==> config.mk <==
export PLATFORM = ihp-sg13g2
export DESIGN_NAME = truth_table_sweeper
export DESIGN_NICKNAME = d
export VERILOG_FILES = /design/src/rtl/truth_table_sweeper.sv
export SDC_FILE = /design/constraint.sdc
export NUM_CORES = 1
export LEC_CHECK = 0
export BUFFER_PORTS_ARGS = -buffer_cell sg13g2_buf_2
export CORE_AREA = 18 18 81 84
export DETAILED_ROUTE_END_ITERATION = 16
export DIE_AREA = 0 0 99 102
export PLACE_DENSITY = 0.58
export RECOVER_POWER = 100
export SLEW_MARGIN = 20
export SYNTH_ARGS = -nofsm -noshare
export SYNTH_HDL_FRONTEND = slang
export SYNTH_SLANG_ARGS = --single-unit
==> constraint.sdc <==
create_clock -name clk -period 2.4 [get_ports clk]
set_input_delay 0.24 -clock clk [delete_from_list [all_inputs] [get_ports clk]]
set_output_delay 0.24 -clock clk [all_outputs]
set_load 0.1 [all_outputs]
==> src/rtl/truth_table_sweeper.sv <==
// Exhaustive truth-table tester: walks x through 0..2**N-1, lets the DUT settle
// for HOLD cycles per vector, compares f_in against the golden table and tallies errors.
module truth_table_sweeper #(
  parameter int N = 3,
  parameter int HOLD = 2,
  parameter logic [(1<<N)-1:0] EXPECTED = 8'hE8
) (
  input  logic         clk,
  input  logic         rst,
  input  logic         start,
  input  logic         f_in,
  output logic [N-1:0] x,
  output logic         sample,
  output logic         busy,
  output logic         done,
  output logic         pass,
  output logic [N:0]   err_count,
  output logic [N-1:0] first_err_vec,
  output logic [1:0]   dbg_state
);

  localparam int CW = (HOLD > 1) ? $clog2(HOLD) : 1;
  localparam logic [CW-1:0] HOLD_RELOAD = CW'(HOLD - 1);
  localparam logic [N-1:0]  X_LAST = '1;

  typedef enum logic [1:0] {
    IDLE   = 2'd0,
    SETTLE = 2'd1,
    CHECK  = 2'd2,
    DONE   = 2'd3
  } state_t;

  state_t        r_state;
  logic [N-1:0]  r_x;
  logic [CW-1:0] r_cnt;
  logic [N:0]    r_err;
  logic [N-1:0]  r_first;
  logic          w_mismatch;

  assign w_mismatch = (f_in != EXPECTED[r_x]);

  // start is a level request, only looked at in IDLE or DONE; it has no
  // handshake back, so holding it high during a sweep has no effect until DONE.
  always_ff @(posedge clk) begin
    if (rst) begin
      r_state <= IDLE;
      r_x     <= '0;
      r_cnt   <= '0;
      r_err   <= '0;
      r_first <= '0;
    end else begin
      case (r_state)
        IDLE, DONE: begin
          if (start) begin
            r_x     <= '0;
            r_cnt   <= HOLD_RELOAD;
            r_err   <= '0;
            r_first <= '0;
            r_state <= SETTLE;
          end
        end
        SETTLE: begin
          if (r_cnt == '0) begin
            r_state <= CHECK;
          end else begin
            r_cnt <= r_cnt - CW'(1);
          end
        end
        CHECK: begin
          if (w_mismatch) begin
            r_err <= r_err + (N+1)'(1);
            if (r_err == '0) begin
              r_first <= r_x;
            end
          end
          // x stops at the last vector so it stays visible in DONE
          if (r_x == X_LAST) begin
            r_state <= DONE;
          end else begin
            r_x     <= r_x + N'(1);
            r_cnt   <= HOLD_RELOAD;
            r_state <= SETTLE;
          end
        end
        default: r_state <= IDLE;
      endcase
    end
  end

  assign x             = r_x;
  assign sample        = (r_state == CHECK);
  assign busy          = (r_state == SETTLE) || (r_state == CHECK);
  assign done          = (r_state == DONE);
  assign pass          = (r_state == DONE) && (r_err == '0);
  assign err_count     = r_err;
  assign first_err_vec = r_first;
  assign dbg_state     = r_state;

endmodule

==> key figures, run 1 <==
Placement
  • Placed Area: roughly 0.0018 mm²
  • Dpl cells: roughly 130
  • Dpl hpwl: 2300 µm
  • RePlAce Congestion: roughly 0.49
  • I/O Buffers: 19

Clock network
  • CTS root buf: buf_2
  • Clock Latency Late Sink: between 0.15 and 0.2 ns
  • CTS max path bufs: 2
  • Post-CTS setup buffer count: 0
  • CTS buffer count: 3
  • CTS tree: built
  • CTS Hold Buffers Added: 0
  • H-tree levels: 1
  • Post-cts sizing count: 0
  • CTS Sinks: 14
  • Worst-path clk slew: 0.08 ns

Drt
  • DRC Markers: 0
  • Avg Vias per Cell: 5.69
  • Routed vias: ~770
  • WL/cell: 20.8 µm
  • Drt initial violations: 37
  • First-pass DRT Iterations: 4
  • Final wirelength: between 2000 and 3000 µm
  • Antenna-violating nets left: 0

Setup path
  • WS Path Type: reg2out
  • Reg-to-reg slack, setup: 1.01 ns
  • Crit-path cells: nand2b_1, inv_1, buf_1
  • Req. time, crit path: around 2.2 ns
  • Crit. End Element: primary output
  • Reg2reg end: err_count[3]
  • Slowest cell on the critical path: buf_1
  • CP Launch Type: flop
  • CP Max Fanout: 6
  • Peak per-stage delay on the critical path: 0.38 ns
  • Worst r2r src: dbg_state[1]
  • CP arrival: 1.15 ns
  • FF-to-FF path depth: 6

Logic synthesis
  • Share of the synthesized area in the top cell type: between 40 and 50%
  • Synth unique cells: 31
  • Post-Syn Instances: between 90 and 100
  • Synth area leaders: dfrbpq_1 44%, a21oi_1 8.2%, o21ai_1 7.6%, nand2_1 3.3%, nor2_1 3.3%
  • Yosys reg bits: 14
  • Yosys top cell by area: dfrbpq_1
  • YS warnings: 1
  • Mean cell area of the mapped netlist: approximately 16 µm²
  • Syn Std Cell Area: ~0.0016 mm²
  • Sequential fraction of the synthesis area: roughly 44%

Timing
  • Final slew viol count: 0
  • Min Tclk post-route: around 1.4 ns
  • Fin Setup TNS: 0 ns
  • Slew HR: between 80% and 90%
  • RSZ-0062 raised after global routing: no
  • F_max: 0.718 GHz
  • Endpoints failing hold: 0
  • Setup Viol. Count Final: 0
  • Worst-margin pin slew: 0.426 ns
  • Crit share post-route: 58.0%
  • Setup Skew: 0.00414 ns
  • Max-fanout violation count: 0

Power
  • Pwr dens: ~270 mW/mm²
  • Clock power share: about 15%
  • Final Power: ~0.48 mW
  • Switching power share of the total: 23.6%
  • Internal power: 0.366 mW
  • Net Sw Power: ~0.11 mW
  • Reg power frac: between 60 and 70%
  • Logic pwr share: 18.0%
  • Peak VDD IR: 0.00105 V
  • Leakage: roughly 140 nW

Status
  • Status: complete, no violations

Die
  • Tap Cells: 0
  • Die X: between 90 and 100 µm
  • Ports: 20
  • Initial Utilization: 38.7%
  • Die height: slightly above 100 µm
  • Core area: roughly 0.004 mm²
  • Overall die area: 0.0101 mm²
  • # rows: 17

Flow run
  • Maxcap violations: 0

Global route
  • GRT Residual Overflow: 0
  • Initial antenna violation count: 0
  • Pin count of the biggest net entering global routing: 9
  • Vias in the first global route: just under 800
  • First-pass GRT wire length: around 4700 µm
  • Overall routing resource usage: 4.13%

Finish
  • Inserted Diodes: 0
  • Post-route cell area: around 0.0018 mm²
  • Fill cell count: 263
  • Non-filler instance count after layout: 135
  • Share of cells above drive strength 1: 6.67%
  • Nets: around 140
  • Area Overhead vs Synth: 12.7%

Worst hold path
  • Hold depth: 2
  • Hold endpoint: x[0]
  • Hold_sp: rst
  • Worst min-delay path category: in2reg
metrics by stage:
step	setup WS, ns	hold slack, ns	utilization [%]
floorplan	0.492	0.308	-
global placement	1.21	0.301	44.0
detailed placement	1.18	0.301	44.0
CTS	1.11	0.218	44.7
global route	0.888	0.209	43.7
finish	1.01	0.226	43.7
layout by cell type, fill, tap and decap left out:
master / instances
buf_1: 24
a21oi_1: 14
dfrbpq_1: 14
tiehi: 14
o21ai_1: 13
nand2_1: 7
nor2_1: 7
inv_1: 6
buf_2: 6
nand2b_1: 4
nand3b_1: 4
a21o_1: 3
nor3_1: 2
a221oi_1: 2
nand3_1: 2
or3_2: 2
nor2b_1: 2
xnor2_1: 1
and3_1: 1
or4_1: 1
nand4_1: 1
xor2_1: 1
a22oi_1: 1
and2_1: 1
nor4_1: 1
mux2_2: 1
logic make-up after synthesis:
group | Yosys count | synth area share [%]
and+or+nand+nor | 35 | 21.6
AOI/OAI and AO/OA | 33 | 20.8
DFF | 14 | 44.2
buffers and inverters | 13 | 9.81
xor gates and xnor gates | 2 | 1.87
muxes | 1 | 1.29
other | 1 | 0.467
area by class of cell:
type                    instances  area [µm²]  area share [%]
flip-flops and latches         14         686            39.2
tie cells                      14         102            5.80
inverters                       6        32.7            1.87
repair buffers                 27         201            11.5
multi-input cells              71         702            40.1
clock buffers                   3        27.2            1.55
state kept, by name (all words and copies together) (netlist names), named ones only:
register,flops
dbg_state,2
x,3
err_count,4
first_err_vec,3
r_cnt,1
worst max-delay path: cells and delay by family (launching register included):
kind / cells / cell delay [ns]
buf+inv: 2 / 0.53
flops: 1 / 0.26
simple gates: 1 / 0.19
how the worst max path moves through the flow:
stage / endpoint / depth (start not counted) / startpoint / slack, ns
2_1_floorplan: pass / 3 / dbg_state[0] / 0.49
3_3_place_gp: err_count[0] / 6 / f_in / 1.21
3_5_place_dp: err_count[0] / 6 / f_in / 1.18
4_1_cts: pass / 3 / err_count[0] / 1.11
5_1_grt: err_count[2] / 6 / dbg_state[1] / 0.89
6_report: sample / 3 / dbg_state[1] / 1.01
power groups by stage:
stage / Combinational, mW / Sequential [mW] / Clock [mW]
after floorplan: 0.0681 / 0.344 / 0
after global placement: 0.0886 / 0.330 / 0
after detailed placement: 0.0893 / 0.330 / 0
after CTS: 0.0897 / 0.322 / 0.0749
after global routing: 0.0937 / 0.322 / 0.0832
final: 0.0865 / 0.323 / 0.0700
synthesized netlist by cell type:
cell / number
tiehi: 1
nor3_1: 2
nand2b_1: 3
xnor2_1: 1
inv_4: 1
nand3b_1: 4
nand2_1: 7
nand4_1: 1
a22oi_1: 1
buf_2: 1
nor4_1: 1
buf_16: 1
and2_1: 1
and3_1: 1
nand2b_2: 1
a221oi_1: 2
buf_4: 1
a21oi_1: 14
inv_1: 5
or4_1: 1
buf_1: 3
or3_2: 2
dfrbpq_1: 14
a21o_1: 3
xor2_1: 1
nor2_1: 7
mux2_2: 1
nor2b_1: 2
o21ai_1: 13
buf_8: 1
nand3_1: 2
per-layer routing:
metal | up-vias | track usage [%] | routed length, µm
Metal1 | 412 | - | -
Metal3 | 14 | 7.32 | 1370
Metal5 | - | 0 | 0
Metal4 | 0 | 0 | 80
Metal2 | 342 | 9.36 | 1360
No activity file was read; power rests on OpenSTA's default activity.
==> run 2, diff against run 1 <==
==> constraint.sdc (replaced) <==
create_clock -name clk -period 1.4 [get_ports clk]
set_input_delay 0.14 -clock clk [delete_from_list [all_inputs] [get_ports clk]]
set_output_delay 0.14 -clock clk [all_outputs]
set_load 0.1 [all_outputs]
==> run 2 against run 1 <==
Combinational power grew 69%. Die area unchanged. Global-route usage rose by 0.14 points. Critical endpoint unchanged.
==> key figures, run 2 (synthesis gave the netlist of run 1 again) <==
Status
  • Status: complete, no violations

Clock network
  • CTS tree: built
  • Worst-path clk slew: 0.09 ns
  • CTS max path bufs: 2
  • CTS Sinks: 14
  • Post-CTS setup buffer count: 0
  • CTS Hold Buffers Added: 0
  • Clock Latency Late Sink: approximately 0.18 ns
  • Post-cts sizing count: 0
  • H-tree levels: 1
  • CTS buffer count: 3
  • CTS root buf: buf_2

Drt
  • Final wirelength: between 2000 and 3000 µm
  • Wire length on Metal2: roughly 1300 µm
  • DRC Markers: 0
  • Drt initial violations: 50
  • First-pass DRT Iterations: 4
  • Antenna-violating nets left: 0
  • Metal3 WL: 1380 µm
  • Routed vias: 758
  • Avg Vias per Cell: approximately 5.6
  • WL/cell: 20.5 µm
  • Routed wl Metal4: around 74 µm

Die
  • Initial Utilization: between 30% and 40%
  • Core area: approximately 0.0040 mm²
  • Die X: just under 100 µm
  • Ports: 20
  • Tap Cells: 0
  • Die height: 102 µm
  • # rows: 17
  • Overall die area: approximately 0.010 mm²

Timing
  • RSZ-0062 raised after global routing: no
  • Max-fanout violation count: 0
  • Final WS setup: 0.183 ns
  • Setup Skew: ~0.0037 ns
  • Endpoints failing hold: 0
  • Final slew viol count: 0
  • Crit share post-route: between 80% and 90%
  • Setup Viol. Count Final: 0
  • F_max: about 0.82 GHz
  • Worst-margin pin slew: 0.424 ns
  • Min Tclk post-route: approximately 1.2 ns
  • Worst hold slack: a little over 0.09 ns
  • Slew HR: roughly 83%

Power
  • Final Power: between 0.8 and 0.9 mW
  • Switching power share of the total: between 20 and 25%
  • Logic pwr share: approximately 17%
  • Net Sw Power: roughly 0.2 mW
  • Pwr dens: ~470 mW/mm²
  • Leakage: ~140 nW
  • Reg power frac: 65.9%
  • Peak VDD IR: between 0.003 and 0.004 V
  • Internal power: around 0.64 mW
  • Clock power share: roughly 17%

Setup path
  • CP Launch Type: flop
  • WS Path Type: reg2out
  • CP Max Fanout: 6
  • Crit. End Element: primary output
  • Req. time, crit path: roughly 1.3 ns
  • CP arrival: between 1 and 1.5 ns

Global route
  • Pin count of the biggest net entering global routing: 9
  • First-pass GRT wire length: between 4000 and 5000 µm
  • Vias in the first global route: 821
  • Initial antenna violation count: 0
  • Overall routing resource usage: 4.27%
  • GRT Residual Overflow: 0

Finish
  • Nets: 141
  • Most frequent cells in the layout: 23 x buf_1, 14 x a21oi_1, 14 x tiehi
  • Area Overhead vs Synth: 13.9%
  • Share of cells above drive strength 1: 9.56%
  • Commonest non-fill, non-tap cell in the layout: buf_1
  • Inserted Diodes: 0
  • Max reg flops: 4

Worst hold path
  • Worst min-delay path category: in2reg

Placement
  • Dpl hpwl: 2260 µm
  • RePlAce Congestion: between 0.4 and 0.5
  • Pre-CTS WS: 0.302 ns
  • I/O Buffers: 19

Flow run
  • Maxcap violations: 0
run 2: changes by cell type in the layout (fill, tap and decap cells not counted):
cell	delta
buf_2	+2
buf_1	-1
dfrbpq_1	-1
dfrbpq_2	+1
inv_1	-1
inv_4	+1
run 2: cell type report:
cell class                      count  area, µm²
Tie cell                           14        102
Sequential cell                    14        688
Clock buffer                        4       34.5
Timing Repair Buffer               27        205
Fill cell                         271       2240
Inverter                            6       38.1
Multi-Input combinational cell     71        702
run 2: worst max-delay path, cell delays in order (launching register included):
cell and delay [ns]:
dfrbpq_1 0.24, nand2b_1 0.22, inv_4 0.07, buf_1 0.36
run 2: path summary, 6_finish.rpt:
check	startpoint	end	slack, ns	depth (start not counted)
max	dbg_state[0]	sample	0.18	3
min reg2reg	first_err_vec[1]	first_err_vec[1]	0.32	2
max reg2reg	dbg_state[0]	first_err_vec[1]	0.20	6
min	rst	dbg_state[0]	0.09	2
run 2: through the flow:
stage / instance area [µm²] / TNS, ns / cells / utilization, %
5_1_grt: 1770 / 0 / 136 / 44.1
2_1_floorplan: 1650 / -0.383 / 112 / -
6_report: 1770 / 0 / 136 / 44.1
4_1_cts: 1810 / 0 / 136 / 45.0
3_3_place_gp: 1770 / 0 / 132 / 44.2
3_5_place_dp: 1770 / 0 / 132 / 44.2
run 2: power groups by stage:
stage	clock, mW	combinational, mW	sequential (mW)
2_1_floorplan	0	0.116	0.592
6_report	0.140	0.146	0.553
5_1_grt	0.157	0.160	0.552
3_3_place_gp	0	0.151	0.567
4_1_cts	0.145	0.153	0.553
3_5_place_dp	0	0.153	0.567
run 2: routing by layer:
layer	GRT usage, %	vias to the layer above	share of wire [%]
Metal5	0	-	0
Metal4	0	0	2.7
Metal3	7.40	16	50
Metal2	9.87	327	48
Metal1	-	415	-
==> run 3, diff against run 2 <==
--- a/config.mk
+++ b/config.mk
@@ -7,6 +7,7 @@
 export LEC_CHECK = 0
 export BUFFER_PORTS_ARGS = -buffer_cell sg13g2_buf_2
 export CORE_AREA = 18 18 81 84
+export CTS_BUF_LIST = sg13g2_buf_8
 export DETAILED_ROUTE_END_ITERATION = 16
 export DIE_AREA = 0 0 99 102
 export PLACE_DENSITY = 0.58
==> run 3 against run 2 <==
Fmax grew 3.1%. Via count grew 1.6%. Core utilization rose by 1.0 points. Clock-buffer cell count down 1. Routed wire length is 0.61% higher. Worst hold slack gained 0.069 ns. Critical endpoint is now first_err_vec[0]. Register-to-register slack improved by 0.02 ns. Combinational power about the same. Non-clock buffer count unchanged. First-iteration DRC count decreased by 14%. Largest cell class unchanged. Clock skew fell by 0.0028 ns. Cell area is 2.4% higher. Largest power group unchanged.
==> key figures, run 3 (synthesis gave the netlist of run 1 again) <==
Placement
  • RePlAce Congestion: approximately 0.50
  • I/O Buffers: 19
  • Placed Area: roughly 0.0018 mm²
  • Pre-CTS WS: a little over 0.3 ns
  • Dpl hpwl: roughly 2300 µm

Power
  • Final Power: 0.967 mW
  • Pwr dens: roughly 530 mW/mm²
  • Leakage: 141 nW
  • Peak VDD IR: a little under 0.004 V

Global route
  • First-pass GRT wire length: around 4800 µm
  • Overall routing resource usage: 4.30%
  • Pin count of the biggest net entering global routing: 9
  • Initial antenna violation count: 0
  • GRT Residual Overflow: 0
  • Vias in the first global route: 823

Clock network
  • Post-CTS setup buffer count: 0
  • CTS tree: built
  • CTS max path bufs: 2
  • Clock Latency Late Sink: between 0.1 and 0.15 ns
  • H-tree levels: 1
  • CTS Sinks: 14
  • Post-cts sizing count: 0
  • CTS buffer count: 3
  • CTS Hold Buffers Added: 0
  • CTS root buf: buf_8
  • Worst-path clk slew: around 0.030 ns

Setup path
  • Req. time, crit path: 1.40 ns
  • Setup crit start: dbg_state[0]
  • FF-to-FF path depth: 6
  • Crit. End Element: flop
  • CP arrival: between 1 and 1.5 ns
  • CP Launch Type: flop
  • CP Max Fanout: 8
  • WS Path Type: reg2reg
  • Worst r2r src: dbg_state[0]

Worst hold path
  • Hold depth: 2
  • Hold_sp: rst
  • Worst min-delay path category: in2reg

Die
  • # rows: 17
  • Tap Cells: 0
  • Die X: slightly below 100 µm
  • Die height: 102 µm
  • Overall die area: roughly 0.010 mm²
  • Core area: about 0.004 mm²
  • Initial Utilization: between 30 and 40%
  • Ports: 20

Timing
  • Crit share post-route: a little over four fifths
  • Setup Skew: roughly 0.00085 ns
  • Max-fanout violation count: 0
  • RSZ-0062 raised after global routing: no
  • Endpoints failing hold: 0
  • Final WS setup: roughly 0.22 ns
  • Final slew viol count: 0
  • Worst-margin pin slew: 0.424 ns
  • Slew HR: just over 80%
  • Min Tclk post-route: around 1.2 ns
  • Setup Viol. Count Final: 0
  • F_max: around 0.85 GHz

Drt
  • DRC Markers: 0
  • Antenna-violating nets left: 0
  • WL/cell: between 20 and 25 µm
  • Avg Vias per Cell: 5.66
  • Drt initial violations: 43
  • First-pass DRT Iterations: 4
  • Routed vias: 770
  • Final wirelength: approximately 2800 µm

Status
  • Status: complete, no violations

Finish
  • Max reg flops: 4
  • Share of cells above drive strength 1: approximately a tenth
  • Commonest non-fill, non-tap cell in the layout: buf_1
  • Post-route cell area: 0.00181 mm²
  • Nets: about 140
  • Inserted Diodes: 0
  • Most frequent cells in the layout: 22 x buf_1, 14 x a21oi_1, 14 x tiehi
  • Area Overhead vs Synth: 16.6%

Flow run
  • Maxcap violations: 0
[run 3: cell count changes in the layout (fill, tap and decap cells not counted)]
| cell | delta |
|---|---|
| inv_1 | +1 |
| buf_8 | +3 |
| buf_2 | -3 |
| buf_1 | -1 |
[run 3: metrics by stage]
step / TNS, ns / util, % / hold WS, ns / std cells
3_5_place_dp: 0 / 44.2 / 0.299 / 132
3_3_place_gp: 0 / 44.2 / 0.296 / 132
2_1_floorplan: -0.383 / - / 0.268 / 112
6_report: 0 / 45.2 / 0.162 / 136
5_1_grt: 0 / 45.2 / 0.161 / 136
4_1_cts: 0 / 46.1 / 0.161 / 136
[run 3: critical path: stages (launching register included)]
cell and delay (ns):
dfrbpq_1 0.21, nand2b_1 0.23, inv_4 0.07, a22oi_1 0.16
buf_1 0.17, nand3b_1 0.13, a21oi_1 0.09
[run 3: power by group]
part / switching (mW) / internal (mW)
clock network: 0.0988 / 0.161
logic: 0.108 / 0.0385
registers: 0.00674 / 0.554
[run 3: final timing paths]
kind,endpoint,slack [ns]
max reg2reg,first_err_vec[0],0.22
min,dbg_state[0],0.16
max,first_err_vec[0],0.22
min reg2reg,first_err_vec[1],0.31
[run 3: metal layers]
layer | track usage (%) | wire length [µm] | up-vias
Metal5 | 0 | 0 | -
Metal4 | 0 | 67 | 0
Metal3 | 7.36 | 1370 | 19
Metal2 | 10.1 | 1360 | 333
Metal1 | - | - | 418
[run 3: area by class of cell]
type / count / area (µm²)
Tie cell: 14 / 102
Clock buffer: 3 / 70.8
Clock inverter: 1 / 5.44
Inverter: 6 / 38.1
Sequential cell: 14 / 688
Multi-Input combinational cell: 71 / 702
Fill cell: 265 / 2200
Timing Repair Buffer: 27 / 205
